File: src/rtl/snd_cmd_latch_if.sv
// snd_cmd_latch_if: main-board strobe/data and sound-CPU read/status bundle
interface snd_cmd_latch_if;
  logic       sndstb;
  logic [7:0] d;
  logic       srd;
  logic [7:0] dout;
  logic       sirq_n;
  logic       busy;
  logic       ovr;
  modport master (output sndstb, d, srd, input dout, sirq_n, busy, ovr);
  modport slave  (input sndstb, d, srd, output dout, sirq_n, busy, ovr);
endinterface

File: src/rtl/snd_cmd_latch.sv
// snd_cmd_latch: synchronizes the main-CPU sound strobe, latches the command byte and interrupts the sound CPU
module snd_cmd_latch #(
  parameter int SYNC_STAGES = 2,
  parameter int MIN_LOW     = 3,
  parameter bit OVERWRITE   = 1'b1
) (
  input logic             clk,
  input logic             rst_n,
  snd_cmd_latch_if.slave  bus
);
  typedef enum logic [1:0] {ARMED_WAIT, IDLE, LOW} state_t;
  localparam logic [3:0] MIN = 4'(MIN_LOW);
  logic [SYNC_STAGES-1:0] sync_q, vld_q;
  state_t                 state_q, state_d;
  logic [3:0]             cnt_q, cnt_d;
  logic                   s_stb, cap;
  assign s_stb = sync_q[SYNC_STAGES-1];
  // strobe synchronizer; vld_q marks when the chain holds real samples, so a strobe
  // already low at reset release is never mistaken for an idle-then-falling one
  always_ff @(posedge clk or negedge rst_n) begin
    if (!rst_n) begin
      sync_q <= '1;
      vld_q  <= '0;
    end else begin
      sync_q <= {sync_q[SYNC_STAGES-2:0], bus.sndstb};
      vld_q  <= {vld_q[SYNC_STAGES-2:0], 1'b1};
    end
  end
  // state register and low counter
  always_ff @(posedge clk or negedge rst_n) begin
    if (!rst_n) begin
      state_q <= ARMED_WAIT;
      cnt_q   <= '0;
    end else begin
      state_q <= state_d;
      cnt_q   <= cnt_d;
    end
  end
  // next state: count synchronized-low cycles in IDLE, one capture per strobe
  always_comb begin
    state_d = state_q;
    cnt_d   = cnt_q;
    case (state_q)
      ARMED_WAIT: state_d = (vld_q[SYNC_STAGES-1] && s_stb) ? IDLE : ARMED_WAIT;
      IDLE: begin
        cnt_d   = s_stb ? 4'd0 : cnt_q + 4'd1;
        state_d = (!s_stb && cnt_d == MIN) ? LOW : IDLE;
      end
      LOW: begin
        cnt_d   = s_stb ? 4'd0 : cnt_q;
        state_d = s_stb ? IDLE : LOW;
      end
      default: state_d = ARMED_WAIT;
    endcase
  end
  // capture fires on the edge where the low count reaches MIN_LOW
  always_comb cap = (state_q == IDLE) && !s_stb && (cnt_q + 4'd1 == MIN);
  // command byte, status flags and registered interrupt; a read on the capture edge
  // consumes the old byte so the new one lands as if the latch were empty
  always_ff @(posedge clk or negedge rst_n) begin
    if (!rst_n) begin
      bus.dout   <= 8'h00;
      bus.busy   <= 1'b0;
      bus.ovr    <= 1'b0;
      bus.sirq_n <= 1'b1;
    end else begin
      bus.dout   <= (cap && (!bus.busy || bus.srd || OVERWRITE)) ? bus.d : bus.dout;
      bus.busy   <= cap | (bus.busy & ~bus.srd);
      bus.ovr    <= (bus.ovr & ~bus.srd) | (cap & bus.busy & ~bus.srd);
      bus.sirq_n <= ~bus.busy;
    end
  end
endmodule

File: src/flat_wrapper.sv
// flat-port wrapper written by rule: the top's interface ports become plain ports
module snd_cmd_latch_flat 
#(
  parameter int SYNC_STAGES = 2,
  parameter int MIN_LOW     = 3,
  parameter bit OVERWRITE   = 1'b1
)
  (clk, rst_n, bus_sndstb, bus_d, bus_srd, bus_dout, bus_sirq_n, bus_busy, bus_ovr);
  snd_cmd_latch_if bus_i ();
  input logic clk;
  input logic rst_n;
  input wire logic [$bits(bus_i.sndstb)-1:0] bus_sndstb;
  input wire logic [$bits(bus_i.d)-1:0] bus_d;
  input wire logic [$bits(bus_i.srd)-1:0] bus_srd;
  output wire logic [$bits(bus_i.dout)-1:0] bus_dout;
  output wire logic [$bits(bus_i.sirq_n)-1:0] bus_sirq_n;
  output wire logic [$bits(bus_i.busy)-1:0] bus_busy;
  output wire logic [$bits(bus_i.ovr)-1:0] bus_ovr;
  assign bus_i.sndstb = bus_sndstb;
  assign bus_i.d = bus_d;
  assign bus_i.srd = bus_srd;
  assign bus_dout = bus_i.dout;
  assign bus_sirq_n = bus_i.sirq_n;
  assign bus_busy = bus_i.busy;
  assign bus_ovr = bus_i.ovr;
  snd_cmd_latch #(.SYNC_STAGES(SYNC_STAGES), .MIN_LOW(MIN_LOW), .OVERWRITE(OVERWRITE)) u_core (.clk(clk), .rst_n(rst_n), .bus(bus_i));
endmodule
File: config.mk
export PLATFORM = ihp-sg13g2
export DESIGN_NAME = snd_cmd_latch_flat
export DESIGN_NICKNAME = d
export VERILOG_FILES = /design/src/rtl/snd_cmd_latch_if.sv /design/src/rtl/snd_cmd_latch.sv /design/src/flat_wrapper.sv
export SDC_FILE = /design/constraint.sdc
export NUM_CORES = 1
export LEC_CHECK = 0
export ABC_AREA = 1
export ABC_CLOCK_PERIOD_IN_PS = 1350
export BUFFER_PORTS_ARGS = -buffer_cell sg13g2_buf_2
export CORE_AREA = 20 20 83 86
export DETAILED_ROUTE_END_ITERATION = 10
export DIE_AREA = 0 0 103 106
export PLACE_DENSITY = 0.61
export SYNTH_ARGS = -nofsm -noshare
export SYNTH_HDL_FRONTEND = slang
export SYNTH_SLANG_ARGS = --single-unit
export TNS_END_PERCENT = 100
File: constraint.sdc
create_clock -name clk -period 1.35 [get_ports clk]
set_input_delay 0.135 -clock clk [delete_from_list [all_inputs] [get_ports clk]]
set_output_delay 0.135 -clock clk [all_outputs]
set_load 0.01 [all_outputs]
# ---- Word-level counts from Yosys, hierarchy flattened
# Index checks and enable logic that the tools add are counted.
# W data, S select, Z words.
dict set report op_classes {
  addsub 1
  eq_ne 5
  muxes 7
  n_bitwise 8
  n_reduce_logical 8
}
# op count
set ops {}
lappend ops {{$eq A4 B2 Y1 const B} 2}
lappend ops {{$mux W4} 2}
lappend ops {{$pmux W4 S2} 1}
lappend ops {{$pmux W2 S3} 1}
lappend ops {{$add A4 B1 Y4 const B} 1}
lappend ops {{$and A1 B1 Y1} 4}
lappend ops {{$logic_and A1 B1 Y1} 4}
lappend ops {{$mux W2} 2}
lappend ops {{$eq A2 B1 Y1 const B} 1}
lappend ops {{$eq A2 B2 Y1 const B} 1}
lappend ops {{$logic_not A2 Y1} 1}
lappend ops {{$ne A2 B1 Y1 const B} 1}
lappend ops {{$not A1 Y1} 2}
lappend ops {{$or A1 B1 Y1} 2}
lappend ops {{$reduce_and A2 Y1} 1}
lappend ops {{$reduce_bool A2 Y1} 1}
lappend ops {{$logic_not A1 Y1} 1}
lappend ops {{$mux W1} 1}
dict set report totals {
  regBits 21
  input_bits 12
  output_inout_bits 11
  word_cells 37
}

# ---- Logic depth before layout (Yosys ltp)
# Gate-level depths: netlist (run 1).
dict set report depth {
  word_depth 6
  ltp_mapped 7
  depth_no_buf 7
}

# ---- Least setup slack after synthesis (run 1)
# No wires, ideal clock.
dict set report synth_timing {
  path_kind {reg-to-reg}
  startpoint {register u_core.state_q[1]}
  endpoint {register u_core.bus.dout[0] (netlist name)}
  arrival_ns 0.748
  required_time_ns 1.230
  path_slack_ns 0.482
  stages_incl_launch_ff 7
  n_path_buf 0
  synth_period_minus_slack_ns 0.868
  path_cell_list {dfrbpq_1 inv_4 nand3_1 nor2_2 nand2_2 nand2_1 nand2_1}
}
dict set report synth_between {
  elab_chain_cells 3
}
# element line_no
set synth_lines {}
lappend synth_lines {{from (decl)} snd_cmd_latch.sv:14} ;# state_t state_q, state_d;
lappend synth_lines {{from (signal assigned)} snd_cmd_latch.sv:35} ;# state_q <= state_d;
lappend synth_lines {{$eq A2 B1 Y1} snd_cmd_latch.sv:57} ;# always_comb cap = (state_q == IDLE) && !s_stb && (cnt_q + 4'd1 == MIN);
lappend synth_lines {{$logic_and A1 B1 Y1 (2 in a row)} snd_cmd_latch.sv:57}
# No other way between the ends.
# A chain may end at the register's enable or synchronous reset.

# ---- Final worst setup path (run 1)
dict set report layout_timing {
  startpoint {register u_core.state_q[1]}
  endpoint {register u_core.bus.dout[2] (netlist name)}
}
dict set report layout_between {
  elab_chain_cells 3
}
# element line_no
set layout_lines {}
lappend layout_lines {{$eq A2 B1 Y1} snd_cmd_latch.sv:57}
lappend layout_lines {{$logic_and A1 B1 Y1 (2 in a row)} snd_cmd_latch.sv:57}
# No other way between the ends.

==> results of run 1 <==
-- where the power goes --
group / internal (uW) / switching [uW]
Sequential: 1110 / 83.3
Clock: 80.7 / 133
Combinational: 165 / 212
-- worst max path at each step --
| stage | from | to | slack [ns] | depth (start not counted) |
|---|---|---|---|---|
| floorplan | u_core.state_q[1] | u_core.bus.dout[0] | 0.48 | 6 |
| global placement | u_core.sync_q[1] | u_core.bus.dout[5] | 0.34 | 6 |
| detailed placement | u_core.state_q[1] | u_core.bus.dout[5] | 0.33 | 7 |
| CTS | u_core.state_q[1] | u_core.bus.dout[2] | 0.30 | 6 |
| global route | u_core.cnt_q[0] | u_core.bus.dout[4] | 0.19 | 8 |
| finish | u_core.state_q[1] | u_core.bus.dout[2] | 0.31 | 6 |
-- synth_stat cells --
cell type	n	area, um2
sg13g2_nand3_1	17	154.2
sg13g2_nor2_1	3	21.77
sg13g2_dfrbpq_1	21	1029
sg13g2_tiehi	1	7.258
sg13g2_nor2_2	1	10.89
sg13g2_nand2b_1	2	18.14
sg13g2_inv_4	1	10.89
sg13g2_o21ai_1	5	45.36
sg13g2_nor3_1	1	9.072
sg13g2_nor2b_1	1	9.072
sg13g2_a21oi_1	1	9.072
sg13g2_nand2_2	1	10.89
sg13g2_buf_2	1	9.072
sg13g2_nand3b_1	1	12.70
sg13g2_nand2_1	26	188.7
sg13g2_inv_1	8	43.55
-- routing by layer --
metal | vias up | GRT usage [%]
Metal5 | - | 0
Metal4 | 0 | 0
Metal3 | 2 | 6.188
Metal2 | 289 | 9.149
Metal1 | 377 | -
-- registers in the layout (all words and copies together), names as in the netlist --
register	cells
u_core.bus.dout	8
u_core.vld_q	2
u_core.cnt_q	4
u_core.bus.ovr	1
u_core.bus.sirq_n	1
u_core.sync_q	2
u_core.bus.busy	1
u_core.state_q	2
-- stage by stage --
| stage | area [um2] | setup WS (ns) | total power (uW) | hold slack [ns] | std cells |
|---|---|---|---|---|---|
| 2_1_floorplan | 1589 | 0.4823 | 1409 | 0.1836 | 91 |
| 3_3_place_gp | 1823 | 0.3423 | 1585 | 0.1845 | 118 |
| 3_5_place_dp | 1823 | 0.3273 | 1595 | 0.1845 | 118 |
| 4_1_cts | 1885 | 0.2965 | 1807 | 0.03260 | 126 |
| 5_1_grt | 1885 | 0.1904 | 1882 | 0.02183 | 126 |
| 6_report | 1885 | 0.3125 | 1786 | 0.04101 | 126 |
-- cell type report --
| class | instances | area [um2] | share of cell area [%] |
|---|---|---|---|
| clock buffer | 5 | 45.36 | 2.406 |
| tie | 1 | 7.258 | 0.3850 |
| inverter | 9 | 54.43 | 2.887 |
| timing repair buffer | 28 | 243.1 | 12.90 |
| multi-input combinational | 59 | 489.9 | 25.99 |
| clock inverter | 3 | 16.33 | 0.8662 |
| sequential | 21 | 1029 | 54.57 |
-- cell families after synthesis --
logic type,after synthesis,synth area share [%]
and+or+nand+nor,53,27.40
DFF,21,64.73
buffers and inverters,10,3.995
AOI/OAI and AO/OA,6,3.425
other,1,0.4566
-- critical path: stages, from the launching register on --
cell and delay (ns):
sg13g2_dfrbpq_1 0.23, sg13g2_inv_4 0.03, sg13g2_nand3_1 0.16, sg13g2_nor2_2 0.13, sg13g2_buf_1 0.17, sg13g2_nand3_1 0.13, sg13g2_nand2_1 0.06
==> results.toml, run 1 <==
[global_routing]
grt_use_total_pct = 3.728
grt_start_max_net_pins = 9
antenna_found_initial = 0
globalRoute.totalOverflow = 0
grt_pass1_vias = 661
first_pass_grt_wire_length_um = 4255

[clock_network]
clk_path_buf_depth = 2
cts.root.buffer_cell = "sg13g2_buf_2"
clkSinkCount = 21
clkLatencyLatePin_ns = 0.19
postCtsSetupBuffers = 0
ctsHoldBuffers = 0
cts.htree.levels = 2
clk_pin_slew_ns = 0.06
cts-buffers-inserted = 5
tritoncts = "built"
cts_repair_resize_count = 0

[drt]
avgViaCountPerCell = 5.302
routed.top_layer = "Metal4"
drc = 0
dr.first_iter.drc_count = 44
routed_wirelength_um = 2640
wire_per_inst_um = 20.95
wl_metal3_um = 1216
route.antenna.remaining_nets = 0
dr.pass1.iters = 3
number_of_vias_in_the_routed_layout = 668
routedLengthmetal2_um = 1418
dr_wl_metal4_um = 5

[sta]
totalNegativeSetupSlack_ns = 0
unrepaired_setup_endpoints_after_global_routing = "false"
hold_viol_final = 0
endpoints_failing_setup = 0
min_tclk_post_route_ns = 1.037
fmax_ghz = 0.9639
post-route-period-util_pct = 76.85
skew_ns = 0.004208
timing.final.max_slew_violations = 0
max_slew.worst_pin.slew_ns = 0.2196
max_fanout_violation_count = 0
maxSlewHeadroom_pct = 91.24

[die]
die_w_um = 103
ioPinCount = 23
nWellTaps = 0
core_ar_um2 = 3774
die_area_um2 = 10920
die_height_um = 106
initial_utilization_pct = 42.12
rows = 16

[power_and_ir_drop]
leakage_uw = 0.1244
power.density_cell_area_nw_per_um2 = 947.6
max-vdd-ir-drop_mv = 10.29

[setup_path]
timing.critical_path.arrival_ns = 1.12
type_of_the_setup_path_with_the_least_slack = "register to register"
critPathCaptureType = "register"
timing.reg2reg.worst_path_depth = 6
timing.critical_path.from_type = "register"
critPathMaxFanout = 8
timing.rr.start = "u_core.state_q[1]"
r2r_end = "u_core.bus.dout[2]"
reg2reg_setup_slack_ns = 0.31
critical_path_required_ns = 1.43

[synth]
yosys_register_bits = 21
synth-warning-count = 1
synth.lib_cells_used.distinct = 16
mappedNetlistArea_um2 = 1589
avgSynthCellArea_um2 = 17.47
synthesis.nets = 103
synth-seq-area-share_pct = 64.73
syn_inst = 91

[cells_and_area]
num_antenna_cells = 0
mostFrequentLayoutCell = "sg13g2_buf_2"
most_used_cells_in_the_layout_excluding_fill_and_tap_cells = "sg13g2_buf_2, sg13g2_nand2_1, sg13g2_dfrbpq_1"
n_fill_cell = 227
total_number_of_nets_in_the_final_design = 137
area_delta_synth_final_pct = 18.61
drive_gt1_share_pct = 23.81
post-route-util_pct = 49.95

[placed_design]
placement.io_buffers = 22
dp.final_hpwl_um = 2075
place_congestion = 0.5311

[hold_path]
timing.hold.worst.start = "bus_sndstb"
min_to = "u_core.sync_q[0]"
worst_hold_path_class = "primary input to register"
min_delay_path_depth = 2

[job]
cap_viol_max_count = 0

[status]
run_status = "finished, final reports clean"
(Power assumes the default switching activity.)
==> inputs of run 2 (changes only) <==
- ABC_CLOCK_PERIOD_IN_PS: 1350 -> 950
- PLACE_DENSITY: 0.61 -> 0.63
- clock period: 1.35 -> 0.95 ns (I/O delays scaled with it)
==> results.toml, run 2 (synthesis results as in run 1) <==
[clock_network]
cts-buffers-inserted = 5
tritoncts = "built"
clk_pin_slew_ns = 0.06
clk_path_buf_depth = 2
clkLatencyLatePin_ns = 0.19
clkSinkCount = 21
cts.root.buffer_cell = "sg13g2_buf_2"
cts.htree.levels = 2

[cells_and_area]
register_bank_with_the_most_flops = "u_core.bus.dout"
total_number_of_nets_in_the_final_design = 141
most_used_cells_in_the_layout_excluding_fill_and_tap_cells = "sg13g2_buf_2, sg13g2_nand2_1, sg13g2_nand3_1, sg13g2_dfrbpq_1, sg13g2_inv_1"
final-instance-count-excl-fill = 130
num_antenna_cells = 0
registers_with_the_most_flip_flops = "u_core.bus.dout x8, u_core.cnt_q x4"
area_delta_synth_final_pct = 23.86
drive_gt1_share_pct = 33.08
mostFrequentLayoutCell = "sg13g2_buf_2"
post-route-util_pct = 52.16
largest_reg_flops = 8

[hold_path]
timing.hold.worst.start = "bus_d[4]"
min_delay_path_depth = 3
min_to = "u_core.bus.dout[4]"
worst_hold_path_class = "primary input to register"

[global_routing]
globalRoute.totalOverflow = 0
grt_start_max_net_pins = 9
grt_pass1_vias = 666
antenna_found_initial = 0
grt_use_total_pct = 3.757
first_pass_grt_wire_length_um = 4276

[setup_path]
type_of_the_setup_path_with_the_least_slack = "register to register"
timing.reg2reg.worst_path_depth = 7
reg2reg_setup_slack_ns = 0.03
critPathCaptureType = "register"
r2r_end = "u_core.bus.dout[5]"
timing.critical_path.from_type = "register"
timing.critical_path.arrival_ns = 1.00
critical_path_required_ns = 1.03
timing.rr.start = "u_core.cnt_q[1]"
critPathMaxFanout = 8

[sta]
maxSlewHeadroom_pct = 94.98
hold_viol_final = 0
min_tclk_post_route_ns = 0.9218
post-route-period-util_pct = 97.04
max_slew.worst_pin.slew_ns = 0.1259
fmax_ghz = 1.085
hold_slack_ns = 0.06528
timing.final.max_slew_violations = 0
unrepaired_setup_endpoints_after_global_routing = "true"
max_fanout_violation_count = 0
endpoints_failing_setup = 0
skew_ns = 0.003314

[placed_design]
dp.final_hpwl_um = 2107
place_congestion = 0.5353
placement.io_buffers = 22
placed_cells = 120

[die]
die_area_um2 = 10920
die_w_um = 103
core_ar_um2 = 3774
nWellTaps = 0
initial_utilization_pct = 42.12
rows = 16
ioPinCount = 23
die_height_um = 106

[power_and_ir_drop]
max-vdd-ir-drop_mv = 10.63
leakage_uw = 0.1219
power.density_cell_area_nw_per_um2 = 1319
total_power_uw = 2596

[drt]
wire_per_inst_um = 21.32
routed_wirelength_um = 2771
dr.pass1.iters = 4
avgViaCountPerCell = 5.238
number_of_vias_in_the_routed_layout = 681
route.antenna.remaining_nets = 0
dr.first_iter.drc_count = 32
drc = 0

[status]
run_status = "finished, final reports clean"

[job]
cap_viol_max_count = 0
==> run 2: cell count changes in the layout (fill, tap and decap cells not counted), moves of 2 or more <==
cell	change
sg13g2_buf_2	+4
sg13g2_inv_2	+2
sg13g2_buf_1	-3
sg13g2_dfrbpq_1	-4
sg13g2_dfrbpq_2	+4
sg13g2_inv_1	-2
==> run 2: layout make-up <==
class	count	area [um2]
Clock buffer	5	45.36
Clock inverter	3	16.33
Fill cell	219	1805
Inverter	9	58.06
Multi-Input combinational cell	59	493.5
Sequential cell	21	1036
Tie cell	1	7.258
Timing Repair Buffer	32	312.1
==> run 2: worst max path at each step <==
stage                 startpoint                 end  slack, ns  depth (start not counted)
2_1_floorplan  u_core.state_q[1]  u_core.bus.dout[0]       0.08                          6
3_3_place_gp     u_core.cnt_q[1]  u_core.bus.dout[7]       0.07                          8
3_5_place_dp     u_core.cnt_q[1]  u_core.bus.dout[5]       0.01                          8
4_1_cts          u_core.cnt_q[0]  u_core.bus.dout[5]       0.01                          7
5_1_grt          u_core.cnt_q[1]  u_core.bus.dout[1]      -0.07                          7
6_report         u_core.cnt_q[1]  u_core.bus.dout[5]       0.03                          7
==> run 2: critical path, cell delays in order, from the launching register on <==
cell	delay, ns
sg13g2_dfrbpq_2	0.22
sg13g2_nand2_1	0.10
sg13g2_nor2_1	0.09
sg13g2_nand2_1	0.09
sg13g2_nand2_2	0.07
sg13g2_buf_4	0.12
sg13g2_nand3_1	0.07
sg13g2_nand2_1	0.05
==> run 2: routing by layer <==
metal,track usage [%],wire length (um),vias up
Metal1,-,-,383
Metal2,9.931,1513,293
Metal3,5.727,1227,5
Metal4,0,30,0
Metal5,0,0,-
==> run 2: per-stage QoR <==
step           TNS, ns  area [um2]  setup slack, ns
2_1_floorplan        0        1589          0.08230
3_3_place_gp         0        1851          0.06795
3_5_place_dp         0        1851          0.01262
4_1_cts              0        1931          0.01294
5_1_grt        -0.5610        1969         -0.07170
6_report             0        1969          0.02816
==> run 2: report_power, final <==
part | switching (uW) | total (uW) | internal (uW)
Combinational | 317 | 586 | 269
Clock | 184 | 298 | 115
Sequential | 120 | 1710 | 1590
Total | 621 | 2600 | 1980
==> run 2: timing repair <==
action	in CTS	in global routing
pin swaps	0	3
hold endpoints to repair	1	0
gates resized for setup	1	10
hold buffers	1	0
setup buffers	0	1
setup endpoints to repair	5	10
==> inputs of run 3 (changes only) <==
- SETUP_SLACK_MARGIN: default -> 0.5
==> results.toml, run 3 (synthesis results as in run 1) <==
[global_routing]
grt_use_total_pct = 4.171
antenna_found_initial = 0
grt_pass1_vias = 767
grt_start_max_net_pins = 9
globalRoute.totalOverflow = 0
first_pass_grt_wire_length_um = 4708

[sta]
hold_viol_final = 0
unrepaired_setup_endpoints_after_global_routing = "true"
endpoints_failing_setup = 0
skew_ns = 0.005822
max_slew.worst_pin.slew_ns = 0.1565
min_tclk_post_route_ns = 0.8900
maxSlewHeadroom_pct = 93.76
max_fanout_violation_count = 0
post-route-period-util_pct = 93.68
timing.final.max_slew_violations = 0
totalNegativeSetupSlack_ns = 0
hold_slack_ns = 0.05925
fmax_ghz = 1.124

[die]
ioPinCount = 23
die_height_um = 106
core_ar_um2 = 3774
die_area_um2 = 10920
die_w_um = 103
initial_utilization_pct = 42.12
rows = 16
nWellTaps = 0

[clock_network]
cts.htree.levels = 2
clkSinkCount = 21
clk_path_buf_depth = 2
clk_pin_slew_ns = 0.07
clkLatencyLatePin_ns = 0.20
tritoncts = "built"
cts.root.buffer_cell = "sg13g2_buf_2"
cts-buffers-inserted = 5

[setup_path]
critPathBufInv = 2
cp_cell_sequence = "inv_4 -> nand3_1 -> nor2_2 -> buf_8 -> nand3_1 -> nand2_2"
reg2reg_setup_slack_ns = 0.06
timing.rr.start = "u_core.state_q[1]"
critical-path-top-delay-family = "simple AND/OR/NAND/NOR gates"
cpPeakStageDelay_ns = 0.21
critPathMaxFanout = 8
crit_slowest_cell = "sg13g2_dfrbpq_2"
critical_path_required_ns = 1.03
r2r_end = "u_core.bus.dout[7]"
crit_path_end = "u_core.bus.dout[7]"
type_of_the_setup_path_with_the_least_slack = "register to register"
timing.critical_path.from_type = "register"
timing.reg2reg.worst_path_depth = 6
timing.critical_path.depth = 6
worst_path_most_repeated_cell = "sg13g2_nand3_1"
crit_start = "u_core.state_q[1]"
timing.critical_path.arrival_ns = 0.97
critPathCaptureType = "register"

[drt]
dr.first_iter.drc_count = 73
dr_wl_metal4_um = 71
route.antenna.remaining_nets = 0
routed_wirelength_um = 3277
wl_metal3_um = 1326
drc = 0
number_of_vias_in_the_routed_layout = 798
routedLengthmetal2_um = 1879
wire_per_inst_um = 21.28
avgViaCountPerCell = 5.182
dr.pass1.iters = 4

[cells_and_area]
post-route-cell-area_um2 = 2292
registers_with_the_most_flip_flops = "u_core.bus.dout x8, u_core.cnt_q x4"
area_delta_synth_final_pct = 44.18
num_antenna_cells = 0
total_number_of_nets_in_the_final_design = 165
mostFrequentLayoutCell = "sg13g2_buf_2"
largest_reg_flops = 8
register_bank_with_the_most_flops = "u_core.bus.dout"
final-instance-count-excl-fill = 154
most_used_cells_in_the_layout_excluding_fill_and_tap_cells = "sg13g2_buf_2, sg13g2_buf_1, sg13g2_nand3_1"
drive_gt1_share_pct = 42.86

[placed_design]
placement.io_buffers = 22
post_place_instance_area_um2 = 1851
placed_cells = 118
dp.final_hpwl_um = 2240
place_congestion = 0.5313

[job]
cap_viol_max_count = 0

[power_and_ir_drop]
power.density_cell_area_nw_per_um2 = 1296
leakage_uw = 0.1058
max-vdd-ir-drop_mv = 8.627

[hold_path]
worst_hold_path_class = "primary input to register"

[status]
run_status = "finished, final reports clean"
run 3: area by class of cell:
class,count,area (um2)
Multi-Input combinational cell,59,555.2
Inverter,9,67.13
Clock buffer,5,45.36
Sequential cell,21,1045
Tie cell,1,7.258
Fill cell,214,1482
Timing Repair Buffer,56,555.2
Clock inverter,3,16.33
run 3: how the worst min path moves through the flow:
| stage | start | to | slack, ns | depth (start not counted) |
|---|---|---|---|---|
| finish | bus_d[1] | u_core.bus.dout[1] | 0.06 | 3 |
| global route | bus_d[3] | u_core.bus.dout[3] | 0.04 | 3 |
| CTS | bus_d[4] | u_core.bus.dout[4] | 0.05 | 3 |
| detailed placement | u_core.sync_q[0] | u_core.sync_q[1] | 0.18 | 0 |
| global placement | u_core.vld_q[0] | u_core.vld_q[1] | 0.18 | 0 |
| floorplan | bus_sndstb | u_core.sync_q[0] | 0.15 | 1 |
run 3: layer usage:
layer	track usage [%]	vias to the layer above	share of wire (%)
Metal1	-	431	-
Metal2	11.31	345	57
Metal3	6.155	22	40
Metal4	0	0	2.2
Metal5	0	-	0
run 3: worst reg2reg max path: stages, from the launching register on:
cell             delay, ns
sg13g2_dfrbpq_2       0.21
sg13g2_inv_4          0.02
sg13g2_nand3_1        0.13
sg13g2_nor2_2         0.13
sg13g2_buf_8          0.12
sg13g2_nand3_1        0.11
sg13g2_nand2_2        0.05
run 3: through the flow:
stage / power (uW) / setup WS (ns) / util, %
2_1_floorplan: 2029 / 0.1032 / -
3_3_place_gp: 2272 / 0.07735 / 49.04
3_5_place_dp: 2293 / 0.02695 / 49.04
4_1_cts: 2692 / 0.06477 / 54.76
5_1_grt: 3133 / 0.009785 / 60.72
6_report: 2971 / 0.06003 / 60.72
run 3: what timing repair did:
| item | CTS | global route |
|---|---|---|
| setup buffers | 14 | 13 |
| hold buffers | 1 | 0 |
| pin swaps | 5 | 8 |
| hold endpoints to repair | 1 | 0 |
| gates resized for setup | 8 | 28 |
| setup endpoints to repair | 27 | 27 |
run 3: power by group:
group / total [uW] / switching, uW / internal, uW
clock network: 305 / 191 / 114
logic: 920 / 424 / 496
registers: 1750 / 136 / 1610
total: 2970 / 751 / 2220
